$ cat config.mk
export PLATFORM = asap7
export DESIGN_NAME = fifo_read
export DESIGN_NICKNAME = d
export VERILOG_FILES = /design/src/rtl/fifo_read.sv
export SDC_FILE = /design/constraint.sdc
export NUM_CORES = 1
export LEC_CHECK = 0
export BUFFER_PORTS_ARGS = -buffer_cell BUFx2_ASAP7_75t_R
export CAP_MARGIN = 20
export CORE_ASPECT_RATIO = 0.7
export CORE_MARGIN = 1
export CORE_UTILIZATION = 55
export CORNER = BC
export DETAILED_ROUTE_END_ITERATION = 16
export PLACE_DENSITY = 0.82
export SLEW_MARGIN = 15
export SYNTH_ARGS = -nofsm -noshare
export SYNTH_HDL_FRONTEND = slang
export SYNTH_SLANG_ARGS = --single-unit
$ cat constraint.sdc
# times in ps, capacitances in fF
create_clock -name rclk -period 305 [get_ports rclk]
set_clock_uncertainty 20 [all_clocks]
set_input_delay 61 -clock rclk [delete_from_list [all_inputs] [get_ports rclk]]
set_output_delay 61 -clock rclk [all_outputs]
set_load 1 [all_outputs]
$ cat src/rtl/fifo_read.sv
`default_nettype none
// ============================================================================
//  Module   : fifo_read
//  Purpose  : Read-side controller of an asynchronous FIFO (read clock
//             domain). Issues RAM reads against the synchronised write
//             pointer and presents words on a first-word-fall-through
//             valid/ready port through a two-entry output buffer.
//  Revision : 1.0 - initial release
// ============================================================================
module fifo_read #(
  parameter int BIT_SIZE   = 10,
  parameter int DATA_WIDTH = 8
) (
  input  logic                  rclk,
  input  logic                  reset_n,
  input  logic [BIT_SIZE:0]     wptr_sync,
  input  logic [DATA_WIDTH-1:0] rdata_ram,
  input  logic                  dout_ready,
  output logic [BIT_SIZE:0]     rptr,
  output logic [BIT_SIZE-1:0]   raddr,
  output logic                  ren,
  output logic [DATA_WIDTH-1:0] dout,
  output logic                  dout_valid,
  output logic                  empty,
  output logic [BIT_SIZE:0]     fifo_occu_out
);

  logic [BIT_SIZE:0]     r_rptr;
  logic                  r_inflight;
  logic [DATA_WIDTH-1:0] r_dout;
  logic                  r_dout_valid;
  logic [DATA_WIDTH-1:0] r_skid_data;
  logic                  r_skid_valid;
  logic                  r_empty;
  logic [BIT_SIZE:0]     r_occu;

  logic                  w_ram_empty;
  logic                  w_pop;
  logic [1:0]            w_slots;
  logic                  w_ren;

  // Read request: only while unread words exist and the buffer (including
  // the word already in flight) will have room for the returning word.
  always_comb begin
    w_ram_empty = (r_rptr == wptr_sync);
    w_pop       = r_dout_valid & dout_ready;
    w_slots     = {1'b0, r_dout_valid} + {1'b0, r_skid_valid}
                + {1'b0, r_inflight} - {1'b0, w_pop};
    w_ren       = !w_ram_empty && (w_slots < 2'd2);
  end

  // Read pointer, in-flight flag and the lagging status registers.
  always_ff @(posedge rclk) begin
    if (!reset_n) begin
      r_rptr     <= '0;
      r_inflight <= 1'b0;
      r_empty    <= 1'b1;
      r_occu     <= '0;
    end else begin
      r_inflight <= w_ren;
      if (w_ren) begin
        r_rptr <= r_rptr + 1'b1;
      end
      r_empty <= w_ram_empty;
      r_occu  <= wptr_sync - r_rptr;
    end
  end

  // Two-entry output buffer: output register in front, skid register behind;
  // returning RAM data goes to the output register whenever it is (or is
  // becoming) free and nothing older waits in the skid register.
  always_ff @(posedge rclk) begin
    if (!reset_n) begin
      r_dout       <= '0;
      r_dout_valid <= 1'b0;
      r_skid_data  <= '0;
      r_skid_valid <= 1'b0;
    end else if (r_inflight) begin
      if (!r_dout_valid || (w_pop && !r_skid_valid)) begin
        r_dout       <= rdata_ram;
        r_dout_valid <= 1'b1;
      end else if (w_pop) begin
        r_dout      <= r_skid_data;
        r_skid_data <= rdata_ram;
      end else begin
        r_skid_data  <= rdata_ram;
        r_skid_valid <= 1'b1;
      end
    end else if (w_pop) begin
      if (r_skid_valid) begin
        r_dout       <= r_skid_data;
        r_skid_valid <= 1'b0;
      end else begin
        r_dout_valid <= 1'b0;
      end
    end
  end

  assign rptr          = r_rptr;
  assign raddr         = r_rptr[BIT_SIZE-1:0];
  assign ren           = w_ren;
  assign dout          = r_dout;
  assign dout_valid    = r_dout_valid;
  assign empty         = r_empty;
  assign fifo_occu_out = r_occu;

endmodule
`default_nettype wire

==> results of run 1 <==
==> power by group <==
group | switching [mW] | total [mW] | internal (mW)
Clock | 0.0682 | 0.125 | 0.0564
Sequential | 0.00924 | 0.235 | 0.226
Combinational | 0.0572 | 0.127 | 0.0693
Total | 0.135 | 0.487 | 0.352
==> state kept, by name, indices dropped and copies added, names as in the netlist <==
register / count
r_skid_valid: 1
r_skid_data: 8
dout_valid: 1
fifo_occu_out: 11
empty: 1
dout: 8
rptr: 11
r_inflight: 1
==> layer usage <==
metal,up-vias,GRT usage (%)
M1,982,-
M2,1300,18.8
M3,153,12.9
M4,46,3.30
M5,0,3.15
M6,0,0
M7,-,0
==> through the flow <==
stage               total power, mW  utilization, %  setup slack (ps)  std cells  hold WS, ps
detailed placement            0.367            64.1              24.9        367         29.4
global route                  0.499            66.2              12.0        380         17.1
finish                        0.487            66.2              17.0        380         19.8
CTS                           0.485            65.4              2.15        375         19.3
global placement              0.366            64.1              24.7        367         29.3
floorplan                     0.340               -              52.9        277         29.2
==> cell families (layout without fill, tap and decap cells) <==
family	Yosys count	in the layout	share of synthesized area (%)
AND/OR/NAND/NOR	70	70	18.4
XOR/XNOR	26	26	12.0
flip-flops	42	42	34.3
AO/OA/AOI/OAI	65	65	20.2
adder cells (fa/ha/maj)	9	9	3.51
buffers and inverters	65	120	11.6
==> critical path: cells and delay by family (launching register included) <==
kind,cells,cell delay [ps]
buffers and inverters,1,19
AND/OR/NAND/NOR,1,33
AO/OA/AOI/OAI,1,27
flip-flops,1,60
XOR/XNOR,1,26
==> final cells by class <==
class / count / area share [%]
Multi-Input combinational cell: 170 / 47.2
Sequential cell: 42 / 30.1
Timing Repair Buffer: 73 / 13.3
Inverter: 39 / 4.16
Tap cell: 48 / 3.41
Clock buffer: 8 / 1.92
==> cell usage after synthesis <==
cell	count	share of area [%]
AND2x2_ASAP7_75t_R	23	5.6
AND2x4_ASAP7_75t_R	3	1.2
AND3x1_ASAP7_75t_R	6	1.5
AND3x2_ASAP7_75t_R	1	0.29
AND5x1_ASAP7_75t_R	1	0.33
AO21x1_ASAP7_75t_R	18	4.4
AO22x1_ASAP7_75t_R	1	0.37
AO32x1_ASAP7_75t_R	2	0.65
AOI211x1_ASAP7_75t_R	1	0.49
AOI21x1_ASAP7_75t_R	6	2.0
AOI22x1_ASAP7_75t_R	2	0.82
BUFx12f_ASAP7_75t_R	1	0.73
BUFx2_ASAP7_75t_R	19	3.9
BUFx3_ASAP7_75t_R	1	0.24
BUFx4f_ASAP7_75t_R	1	0.33
BUFx6f_ASAP7_75t_R	4	1.6
DFFHQNx1_ASAP7_75t_R	42	34
FAx1_ASAP7_75t_R	1	0.57
INVx1_ASAP7_75t_R	39	4.8
MAJx2_ASAP7_75t_R	8	2.9
NAND2x1_ASAP7_75t_R	18	4.4
NOR2x1_ASAP7_75t_R	5	1.2
NOR3x1_ASAP7_75t_R	2	0.90
OA211x2_ASAP7_75t_R	16	5.2
OA21x2_ASAP7_75t_R	13	3.7
OA31x2_ASAP7_75t_R	2	1.2
OAI21x1_ASAP7_75t_R	3	0.98
OAI22x1_ASAP7_75t_R	1	0.41
OR2x2_ASAP7_75t_R	6	1.5
OR3x1_ASAP7_75t_R	1	0.24
OR3x2_ASAP7_75t_R	1	0.29
OR4x1_ASAP7_75t_R	1	0.29
OR5x1_ASAP7_75t_R	2	0.65
XNOR2x1_ASAP7_75t_R	8	3.9
XNOR2x2_ASAP7_75t_R	14	6.3
XOR2x2_ASAP7_75t_R	4	1.8
==> path summary, 6_finish.rpt <==
path / from / endpoint / slack, ps / depth (start not counted)
setup / recovery: rptr[7] / ren / 17 / 4
hold / removal: rdata_ram[1] / r_skid_data[1] / 20 / 2
setup reg to reg: rptr[0] / fifo_occu_out[8] / 46 / 8
hold reg to reg: r_inflight / dout_valid / 30 / 1
==> what timing repair did <==
item,in CTS,in global routing
pin swaps,0,1
gates resized for setup,1,5
setup buffers,0,5
setup endpoints to repair,1,1
==> summary.log, run 1 <==
qor: routing.dr.max_layer_used M5
qor: grt.maximum_number_of_pins_on_one_net_before_global_route_repair 26
qor: routing.drt-pass1-iter-count 2
qor: sta.layout_worst_path_cycle_share 94.4%
qor: placement.buffer_ports.inserted 64
qor: cts.cts_root_buf BUFx2_ASAP7_75t_R
qor: routing.drc_errors 0
qor: finish.post-route-cell-area 41.0 um2
qor: outcome.outcome finished clean
qor: sta.max_freq 3.47 GHz
qor: worst_setup_path.worstPathCellList XNOR2x1 -> OR4x1 -> OA31x2 -> BUFx2
qor: grt.grt_overflow_total 0
qor: grt.grt_pass1_vias 2218
qor: sta.report.final.setup_viol 0
qor: cts.cts_max_path_buffers 2
qor: yosys.ys_warn_count 1
qor: finish.n_fill_cell 345
qor: yosys.synth.cell_area 35.7 um2
qor: routing.post_drt_via_cell_ratio 6.53
qor: finish.final_nets 354
qor: placement.cell_area_after_placement 39.7 um2
qor: floorplan.floorplan.die_area 102 um2
qor: grt.total_routing_usage_reported_by_global_routing 7.76%
qor: power_and_ir_drop.leak_pwr 27.5 nW
qor: cts.clock_sink_count 42
qor: worst_hold_path.timing.hold.worst.class in2reg
qor: floorplan.std_cell_rows 24
qor: cts.worst_skew_pair.late_latency 40 ps
qor: yosys.instance_count_of_the_mapped_netlist 277
qor: floorplan.initial_utilization 57.7%
qor: routing.avg_wl_per_cell 1.71 um
qor: worst_setup_path.cp.arrival 207 ps
qor: worst_setup_path.crit_slowest_cell DFFHQNx2_ASAP7_75t_R
qor: sta.final.min_clock_period 288 ps
qor: routing.totalWireLength 651 um
qor: routing.drt-m2-wl 269 um
qor: routing.antenna_left 0
qor: worst_setup_path.worstPathMaxFanout 8
qor: routing.dr.first_iter.drc_count 46
qor: cts.clk_transition_reported_paths 29 ps
qor: sta.rsz0062_at_grt no
qor: sta.slew_violations 0
qor: floorplan.core_area 61.9 um2
qor: yosys.synth_seq_cells 42
qor: sta.worst_pin_slew 98.0 ps
qor: worst_setup_path.crit_required 224 ps
qor: routing.route.vias.total 2481
qor: cts.cts_hold_buffers 0
qor: finish.final_common_cell BUFx2_ASAP7_75t_R
qor: floorplan.die_height 8.74 um
qor: floorplan.design.portCount 65
qor: yosys.synth_area_per_cell 0.129 um2
qor: placement.gp_weighted_congestion 0.552
qor: power_and_ir_drop.max-vdd-ir-drop 3220 uV
qor: grt.global_route_wire_length_before_repair 1010 um
qor: yosys.synth_fp_nets 300
qor: finish.multiInputGateArea 19.3 um2
qor: sta.finalHoldViolCount 0
qor: finish.seq_area 12.3 um2
qor: worst_setup_path.setup.worst_path.class reg2out
qor: routing.route.m4.wl 70 um
qor: sta.worst_slew_margin_rel 69.4%
qor: worst_setup_path.critical_path.startpoint_type flip-flop
qor: power_and_ir_drop.p_per_area 11900 nW/um2
qor: finish.most_frequent_cells_in_the_layout BUFx2_ASAP7_75t_R, INVx1_ASAP7_75t_R, DFFHQNx1_ASAP7_75t_R
qor: worst_setup_path.slowest_delay 60 ps
qor: finish.drive_gt1_share 53.6%
qor: cts.cts_htree_levels 2
qor: finish.syn2layout_area_growth 14.8%
qor: worst_setup_path.worst_setup_path_end_kind output pin
qor: placement.detailedPlacementHpwl 507 um
qor: sta.final.setup.tns 0 ps
qor: routing.m3_length 277 um
qor: cts.total_clock_buffers_created_by_cts 5
qor: run.drv_cap 0
qor: yosys.sequential_element_share_of_the_synthesized_area 34.3%
qor: cts.tritoncts_clock_tree done
qor: yosys.yosys.cell_types.count 36
qor: floorplan.x_dimension_of_the_die 11.6 um
qor: finish.antenna-diode-count 0
(Power assumes the default switching activity.)
==> inputs of run 2 (changes only) <==
--- a/config.mk
+++ b/config.mk
@@ -7,13 +7,14 @@
 export LEC_CHECK = 0
 export BUFFER_PORTS_ARGS = -buffer_cell BUFx2_ASAP7_75t_R
 export CAP_MARGIN = 20
-export CORE_ASPECT_RATIO = 0.7
+export CORE_ASPECT_RATIO = 1.1
 export CORE_MARGIN = 1
 export CORE_UTILIZATION = 55
 export CORNER = BC
 export DETAILED_ROUTE_END_ITERATION = 16
 export PLACE_DENSITY = 0.82
-export SLEW_MARGIN = 15
+export SKIP_CTS_REPAIR_TIMING = 1
+export SLEW_MARGIN = 20
 export SYNTH_ARGS = -nofsm -noshare
 export SYNTH_HDL_FRONTEND = slang
 export SYNTH_SLANG_ARGS = --single-unit
==> run 2 against run 1 <==
  * Non-clock buffer count shrank 6
  * Maximum frequency is 2.9% lower
  * Clock-buffer cell count is 1 lower
  * Critical path type unchanged
  * Flip-flop and latch count stayed put
  * Register-to-register slack lost 5 ps
  * Design area is 0.50% lower
  * Routed wire length down 10%
  * Worst hold slack got worse by 0.68 ps
==> summary.log, run 2 (synthesis gave the netlist of run 1 again) <==
qor: routing.avg_wl_per_cell 1.51 um [-12%]
qor: routing.dr.first_iter.drc_count 51 [+11%]
qor: grt.grt_overflow_total 0 [unchanged]
qor: worst_setup_path.crit_required 224 ps [about the same]
qor: power_and_ir_drop.pwr-share-clk 25.7% [about the same]
qor: power_and_ir_drop.sw_frac_of_total 28.3% [+0.63 points]
qor: finish.most_frequent_cells_in_the_layout BUFx2_ASAP7_75t_R, DFFHQNx1_ASAP7_75t_R, INVx1_ASAP7_75t_R
qor: floorplan.initial_utilization 56.1% [-1.6 points]
qor: power_and_ir_drop.p_int 0.345 mW [-1.8%]
qor: sta.rsz0062_at_grt no
qor: finish.final_cells 388 [+2.1%]
qor: sta.worst_pin_slew 100 ps [+2.31 ps]
qor: power_and_ir_drop.switchingPower 0.136 mW [+1.3%]
qor: finish.multiInputGateArea 19.3 um2 [unchanged]
qor: finish.drive_gt1_share 51.2% [-2.4 points]
qor: finish.n_fill_cell 336 [-2.6%]
qor: finish.seq_area 12.3 um2 [-0.59%]
qor: power_and_ir_drop.p_per_area 11800 nW/um2 [-0.49%]
qor: finish.antenna-diode-count 0 [unchanged]
qor: worst_setup_path.worst_setup_path_end_kind output pin
qor: cts.total_clock_buffers_created_by_cts 5 [unchanged]
qor: sta.slew_violations 0 [unchanged]
qor: floorplan.core_area 63.7 um2 [+2.9%]
qor: cts.clk_transition_reported_paths 31 ps [+2 ps]
qor: sta.finalHoldViolCount 0 [unchanged]
qor: finish.finalCoreUtilization 64.1% [-2.2 points]
qor: finish.final_common_cell BUFx2_ASAP7_75t_R
qor: routing.drt-pass1-iter-count 4 [+2]
qor: worst_hold_path.timing.hold.worst.class in2reg
qor: worst_setup_path.crit-reg2reg-launch rptr[0]
qor: sta.final.min_clock_period 297 ps [+8.59 ps]
qor: worst_hold_path.hold_path.startpoint rdata_ram[7]
qor: power_and_ir_drop.max-vdd-ir-drop 2770 uV [-14%]
qor: grt.global_route_wire_length_before_repair 939 um [-6.8%]
qor: routing.route.vias.total 2321 [-6.4%]
qor: sta.max_freq 3.37 GHz [-2.9%]
qor: power_and_ir_drop.power_frac_seq 48.8% [+0.4 points]
qor: routing.antenna_left 0 [unchanged]
qor: cts.clock_sink_count 42 [unchanged]
qor: floorplan.floorplan.die_area 101 um2 [-0.47%]
qor: worst_setup_path.r2r_slack 40 ps [-5 ps]
qor: worst_setup_path.regToRegEndpoint fifo_occu_out[8]
qor: cts.tritoncts_clock_tree done
qor: grt.grt_pass1_vias 2261 [+1.9%]
qor: worst_hold_path.holdPathEnd r_skid_data[7]
qor: cts.cts_max_path_buffers 2 [unchanged]
qor: floorplan.design.portCount 65 [unchanged]
qor: routing.drc_errors 0 [unchanged]
qor: placement.buffer_ports.inserted 64 [unchanged]
qor: floorplan.std_cell_rows 31 [+29%]
qor: sta.final.setup.tns 0 ps [unchanged]
qor: worst_hold_path.min_path_cells 2 [unchanged]
qor: sta.worst_slew_margin_rel 68.7% [-0.72 points]
qor: placement.detailedPlacementHpwl 468 um [-7.6%]
qor: cts.cts_htree_levels 2 [unchanged]
qor: grt.total_routing_usage_reported_by_global_routing 7.33% [-0.43 points]
qor: worst_setup_path.r2r.worst_path.cells 8 [unchanged]
qor: worst_setup_path.setup.worst_path.class reg2out
qor: placement.placedCellCount 380 [+3.5%]
qor: routing.post_drt_via_cell_ratio 5.98 [-8.4%]
qor: placement.gp_weighted_congestion 0.513 [-7.0%]
qor: worst_setup_path.critical_path.startpoint_type flip-flop
qor: outcome.outcome finished clean
qor: routing.drt-m2-wl 206 um [-23%]
qor: worst_setup_path.worstPathMaxFanout 10 [+2]
qor: power_and_ir_drop.p_comb_share 25.5% [-0.5 points]
qor: floorplan.x_dimension_of_the_die 9.69 um [-17%]
qor: routing.route.m4.wl 63 um [-10%]
qor: run.drv_cap 0 [unchanged]
qor: cts.cts_root_buf BUFx2_ASAP7_75t_R
qor: grt.maximum_number_of_pins_on_one_net_before_global_route_repair 38 [+46%]
qor: routing.totalWireLength 585 um [-10%]
qor: finish.final_nets 348 [-1.7%]
qor: sta.report.final.setup_viol 0 [unchanged]
qor: sta.layout_worst_path_cycle_share 97.2% [+2.8 points]
qor: routing.m3_length 281 um [+1.4%]
qor: worst_setup_path.cp.arrival 216 ps [+9 ps]
qor: cts.worst_skew_pair.late_latency 41 ps [about the same]
qor: power_and_ir_drop.leak_pwr 26.5 nW [-3.6%]
qor: floorplan.die_height 10.5 um [+20%]
qor: finish.syn2layout_area_growth 14.2%
[run 2: how the worst max path moves through the flow]
stage	startpoint	endpoint	slack, ps	cells after the start
2_1_floorplan	wptr_sync[0]	fifo_occu_out[8]	53	8
4_1_cts	rptr[6]	ren	5	4
5_1_grt	rptr[8]	ren	1	4
3_3_place_gp	wptr_sync[0]	fifo_occu_out[8]	30	9
6_report	rptr[8]	ren	8	4
3_5_place_dp	wptr_sync[0]	fifo_occu_out[8]	28	9
[run 2: power groups by stage]
stage | clock (mW) | combinational [mW] | sequential, mW
CTS | 0.124 | 0.124 | 0.235
detailed placement | 0 | 0.124 | 0.243
global placement | 0 | 0.122 | 0.243
finish | 0.124 | 0.123 | 0.235
floorplan | 0 | 0.100 | 0.240
global route | 0.129 | 0.129 | 0.236
[run 2: area by class of cell]
class	count	share of cell area, %
Sequential cell	42	30.0
Inverter	39	4.18
Multi-Input combinational cell	170	47.4
Clock buffer	7	1.64
Timing Repair Buffer	67	12.1
Clock inverter	1	0.250
Tap cell	62	4.43
[run 2: layer usage]
layer | part of all wire, % | global-route usage [%]
M4 | 11 | 3.26
M6 | 0 | 0
M3 | 48 | 14.6
M7 | 0 | 0
M5 | 5.8 | 3.19
M2 | 35 | 14.8
[run 2: per-stage QoR]
stage | hold slack [ps] | worst slack [ps] | instance area [um2] | power (mW)
global placement | 28.2 | 29.6 | 40.0 | 0.365
finish | 19.1 | 8.42 | 40.8 | 0.482
global route | 18.0 | 1.41 | 40.8 | 0.494
CTS | 19.0 | 5.07 | 40.8 | 0.483
floorplan | 29.2 | 52.9 | 35.7 | 0.340
detailed placement | 29.1 | 28.0 | 40.0 | 0.367
[run 2: worst max-delay path: stages, from the launching register on]
cell	delay, ps
DFFHQNx1_ASAP7_75t_R	60
XNOR2x1_ASAP7_75t_R	24
OR5x1_ASAP7_75t_R	38
OA31x2_ASAP7_75t_R	30
BUFx2_ASAP7_75t_R	20
==> inputs of run 3 (changes only) <==
--- a/config.mk
+++ b/config.mk
@@ -12,7 +12,7 @@
 export CORE_UTILIZATION = 55
 export CORNER = BC
 export DETAILED_ROUTE_END_ITERATION = 16
-export PLACE_DENSITY = 0.82
+export PLACE_DENSITY = 0.93
 export SKIP_CTS_REPAIR_TIMING = 1
 export SLEW_MARGIN = 20
 export SYNTH_ARGS = -nofsm -noshare
==> run 3 against run 2 <==
  * Design area increased by 0.54%
  * Cell count is 0.26% higher
  * Routed wire length grew 0.17%
  * Flip-flop and latch count unchanged
  * Via count increased by 0.47%
  * Critical endpoint unchanged
  * Largest cell class unchanged
==> summary.log, run 3 (synthesis gave the netlist of run 1 again) <==
qor: routing.avg_wl_per_cell 1.51 um [about the same]
qor: cts.cts_max_path_buffers 2 [unchanged]
qor: sta.worst_pin_slew 101 ps [+0.883 ps]
qor: cts.cts_root_buf BUFx2_ASAP7_75t_R
qor: floorplan.design.portCount 65 [unchanged]
qor: finish.final_common_cell BUFx2_ASAP7_75t_R
qor: routing.drt-pass1-iter-count 4 [unchanged]
qor: run.drv_cap 0 [unchanged]
qor: power_and_ir_drop.leak_pwr 26.7 nW [+0.89%]
qor: grt.total_routing_usage_reported_by_global_routing 7.38% [+0.050 points]
qor: placement.buffer_ports.inserted 64 [unchanged]
qor: grt.maximum_number_of_pins_on_one_net_before_global_route_repair 38 [unchanged]
qor: worst_setup_path.worst_setup_path_end_kind output pin
qor: worst_setup_path.worstPathCellList XNOR2x2 -> OR5x1 -> OA31x2 -> BUFx2
qor: floorplan.initial_utilization 56.1% [unchanged]
qor: finish.drive_gt1_share 51.4% [+0.15 points]
qor: cts.clock_sink_count 42 [unchanged]
qor: cts.clk_transition_reported_paths 29 ps [about the same]
qor: finish.most_frequent_cells_in_the_layout BUFx2_ASAP7_75t_R, DFFHQNx1_ASAP7_75t_R, INVx1_ASAP7_75t_R
qor: floorplan.x_dimension_of_the_die 9.69 um [unchanged]
qor: routing.route.vias.total 2332 [+0.47%]
qor: worst_hold_path.timing.hold.worst.class in2reg
qor: sta.report.final.setup_viol 0 [unchanged]
qor: routing.post_drt_via_cell_ratio 5.99 [+0.22%]
qor: routing.antenna_left 0 [unchanged]
qor: worst_setup_path.setup.worst_path.class reg2out
qor: sta.slew_violations 0 [unchanged]
qor: sta.finalHoldViolCount 0 [unchanged]
qor: placement.gp_weighted_congestion 0.532 [+3.7%]
qor: power_and_ir_drop.p_per_area 12100 nW/um2 [+2.8%]
qor: cts.total_clock_buffers_created_by_cts 5 [unchanged]
qor: worst_setup_path.cp.arrival 215 ps [about the same]
qor: finish.final_cells 389 [+0.26%]
qor: floorplan.std_cell_rows 31 [unchanged]
qor: worst_setup_path.crit_required 224 ps [about the same]
qor: power_and_ir_drop.max-vdd-ir-drop 4470 uV [+62%]
qor: placement.placedCellCount 381 [+0.26%]
qor: finish.antenna-diode-count 0 [unchanged]
qor: worst_setup_path.crit_slowest_cell DFFHQNx1_ASAP7_75t_R
qor: grt.global_route_wire_length_before_repair 959 um [+2.1%]
qor: sta.rsz0062_at_grt no
qor: grt.grt_pass1_vias 2269 [+0.35%]
qor: worst_setup_path.path_delay_family flip-flops
qor: finish.syn2layout_area_growth 14.8%
qor: sta.layout_worst_path_cycle_share 97.1% [-0.15 points]
qor: sta.final.min_clock_period 296 ps [-0.467 ps]
qor: sta.worst_slew_margin_rel 68.4% [-0.28 points]
qor: placement.detailedPlacementHpwl 474 um [+1.2%]
qor: finish.final_nets 349 [+0.29%]
qor: grt.grt_overflow_total 0 [unchanged]
qor: routing.dr.first_iter.drc_count 35 [-31%]
qor: cts.worst_skew_pair.late_latency 40 ps [about the same]
qor: floorplan.floorplan.die_area 101 um2 [unchanged]
qor: sta.final.hold.worst_slack 19.7 ps [+0.520 ps]
qor: cts.tritoncts_clock_tree done
qor: worst_setup_path.slowest_delay 51 ps [-9 ps]
qor: cts.cts_htree_levels 2 [unchanged]
qor: floorplan.die_height 10.5 um [unchanged]
qor: sta.max_freq 3.38 GHz [+0.16%]
qor: sta.final.setup.tns 0 ps [unchanged]
qor: worst_setup_path.timing.critical_path.buf_inv 1 [unchanged]
qor: routing.drc_errors 0 [unchanged]
qor: routing.totalWireLength 586 um [+0.17%]
qor: worst_setup_path.critical_path.startpoint_type flip-flop
qor: worst_setup_path.worstPathMaxFanout 10 [unchanged]
qor: outcome.outcome finished clean
qor: floorplan.core_area 63.7 um2 [unchanged]
==> run 3: cell types whose count changed in the layout (fill, tap and decap cells not counted), sizes merged <==
cell  change
BUF       +1
==> run 3: per-stage QoR <==
step                setup WS (ps)  power [mW]  util (%)  area, um2
finish                       8.89       0.498      64.4       41.0
global route                 2.15       0.512      64.4       41.0
CTS                          6.58       0.500      64.4       41.0
detailed placement           26.6       0.368      63.0       40.1
global placement             30.8       0.366      63.0       40.1
floorplan                    52.9       0.340         -       35.7
==> run 3: path summary, 6_finish.rpt <==
path,cells past startpoint,to,slack [ps],start
min,2,r_skid_data[7],20,rdata_ram[7]
max,4,ren,9,rptr[10]
max reg2reg,8,fifo_occu_out[8],59,rptr[1]
min reg2reg,1,dout_valid,28,r_inflight
==> run 3: cell type report <==
type	count	area, um2
clock buffer	7	0.831
sequential	42	12.3
inverter	39	1.71
multi-input combinational	170	19.3
tap	62	1.81
fill	317	22.7
timing repair buffer	68	5.02
clock inverter	1	0.0729
==> run 3: layer usage <==
metal | GRT usage, % | wire length, um | vias up
M7 | 0 | 0 | -
M4 | 2.71 | 69 | 40
M1 | - | - | 970
M6 | 0 | 0 | 0
M3 | 14.7 | 278 | 131
M5 | 3.61 | 35 | 2
M2 | 15.1 | 202 | 1189
==> run 3: power breakdown <==
part | switching, mW | internal [mW] | total (mW)
sequential | 0.00783 | 0.226 | 0.234
clock | 0.0699 | 0.0685 | 0.138
combinational | 0.0569 | 0.0686 | 0.126
total | 0.135 | 0.363 | 0.498
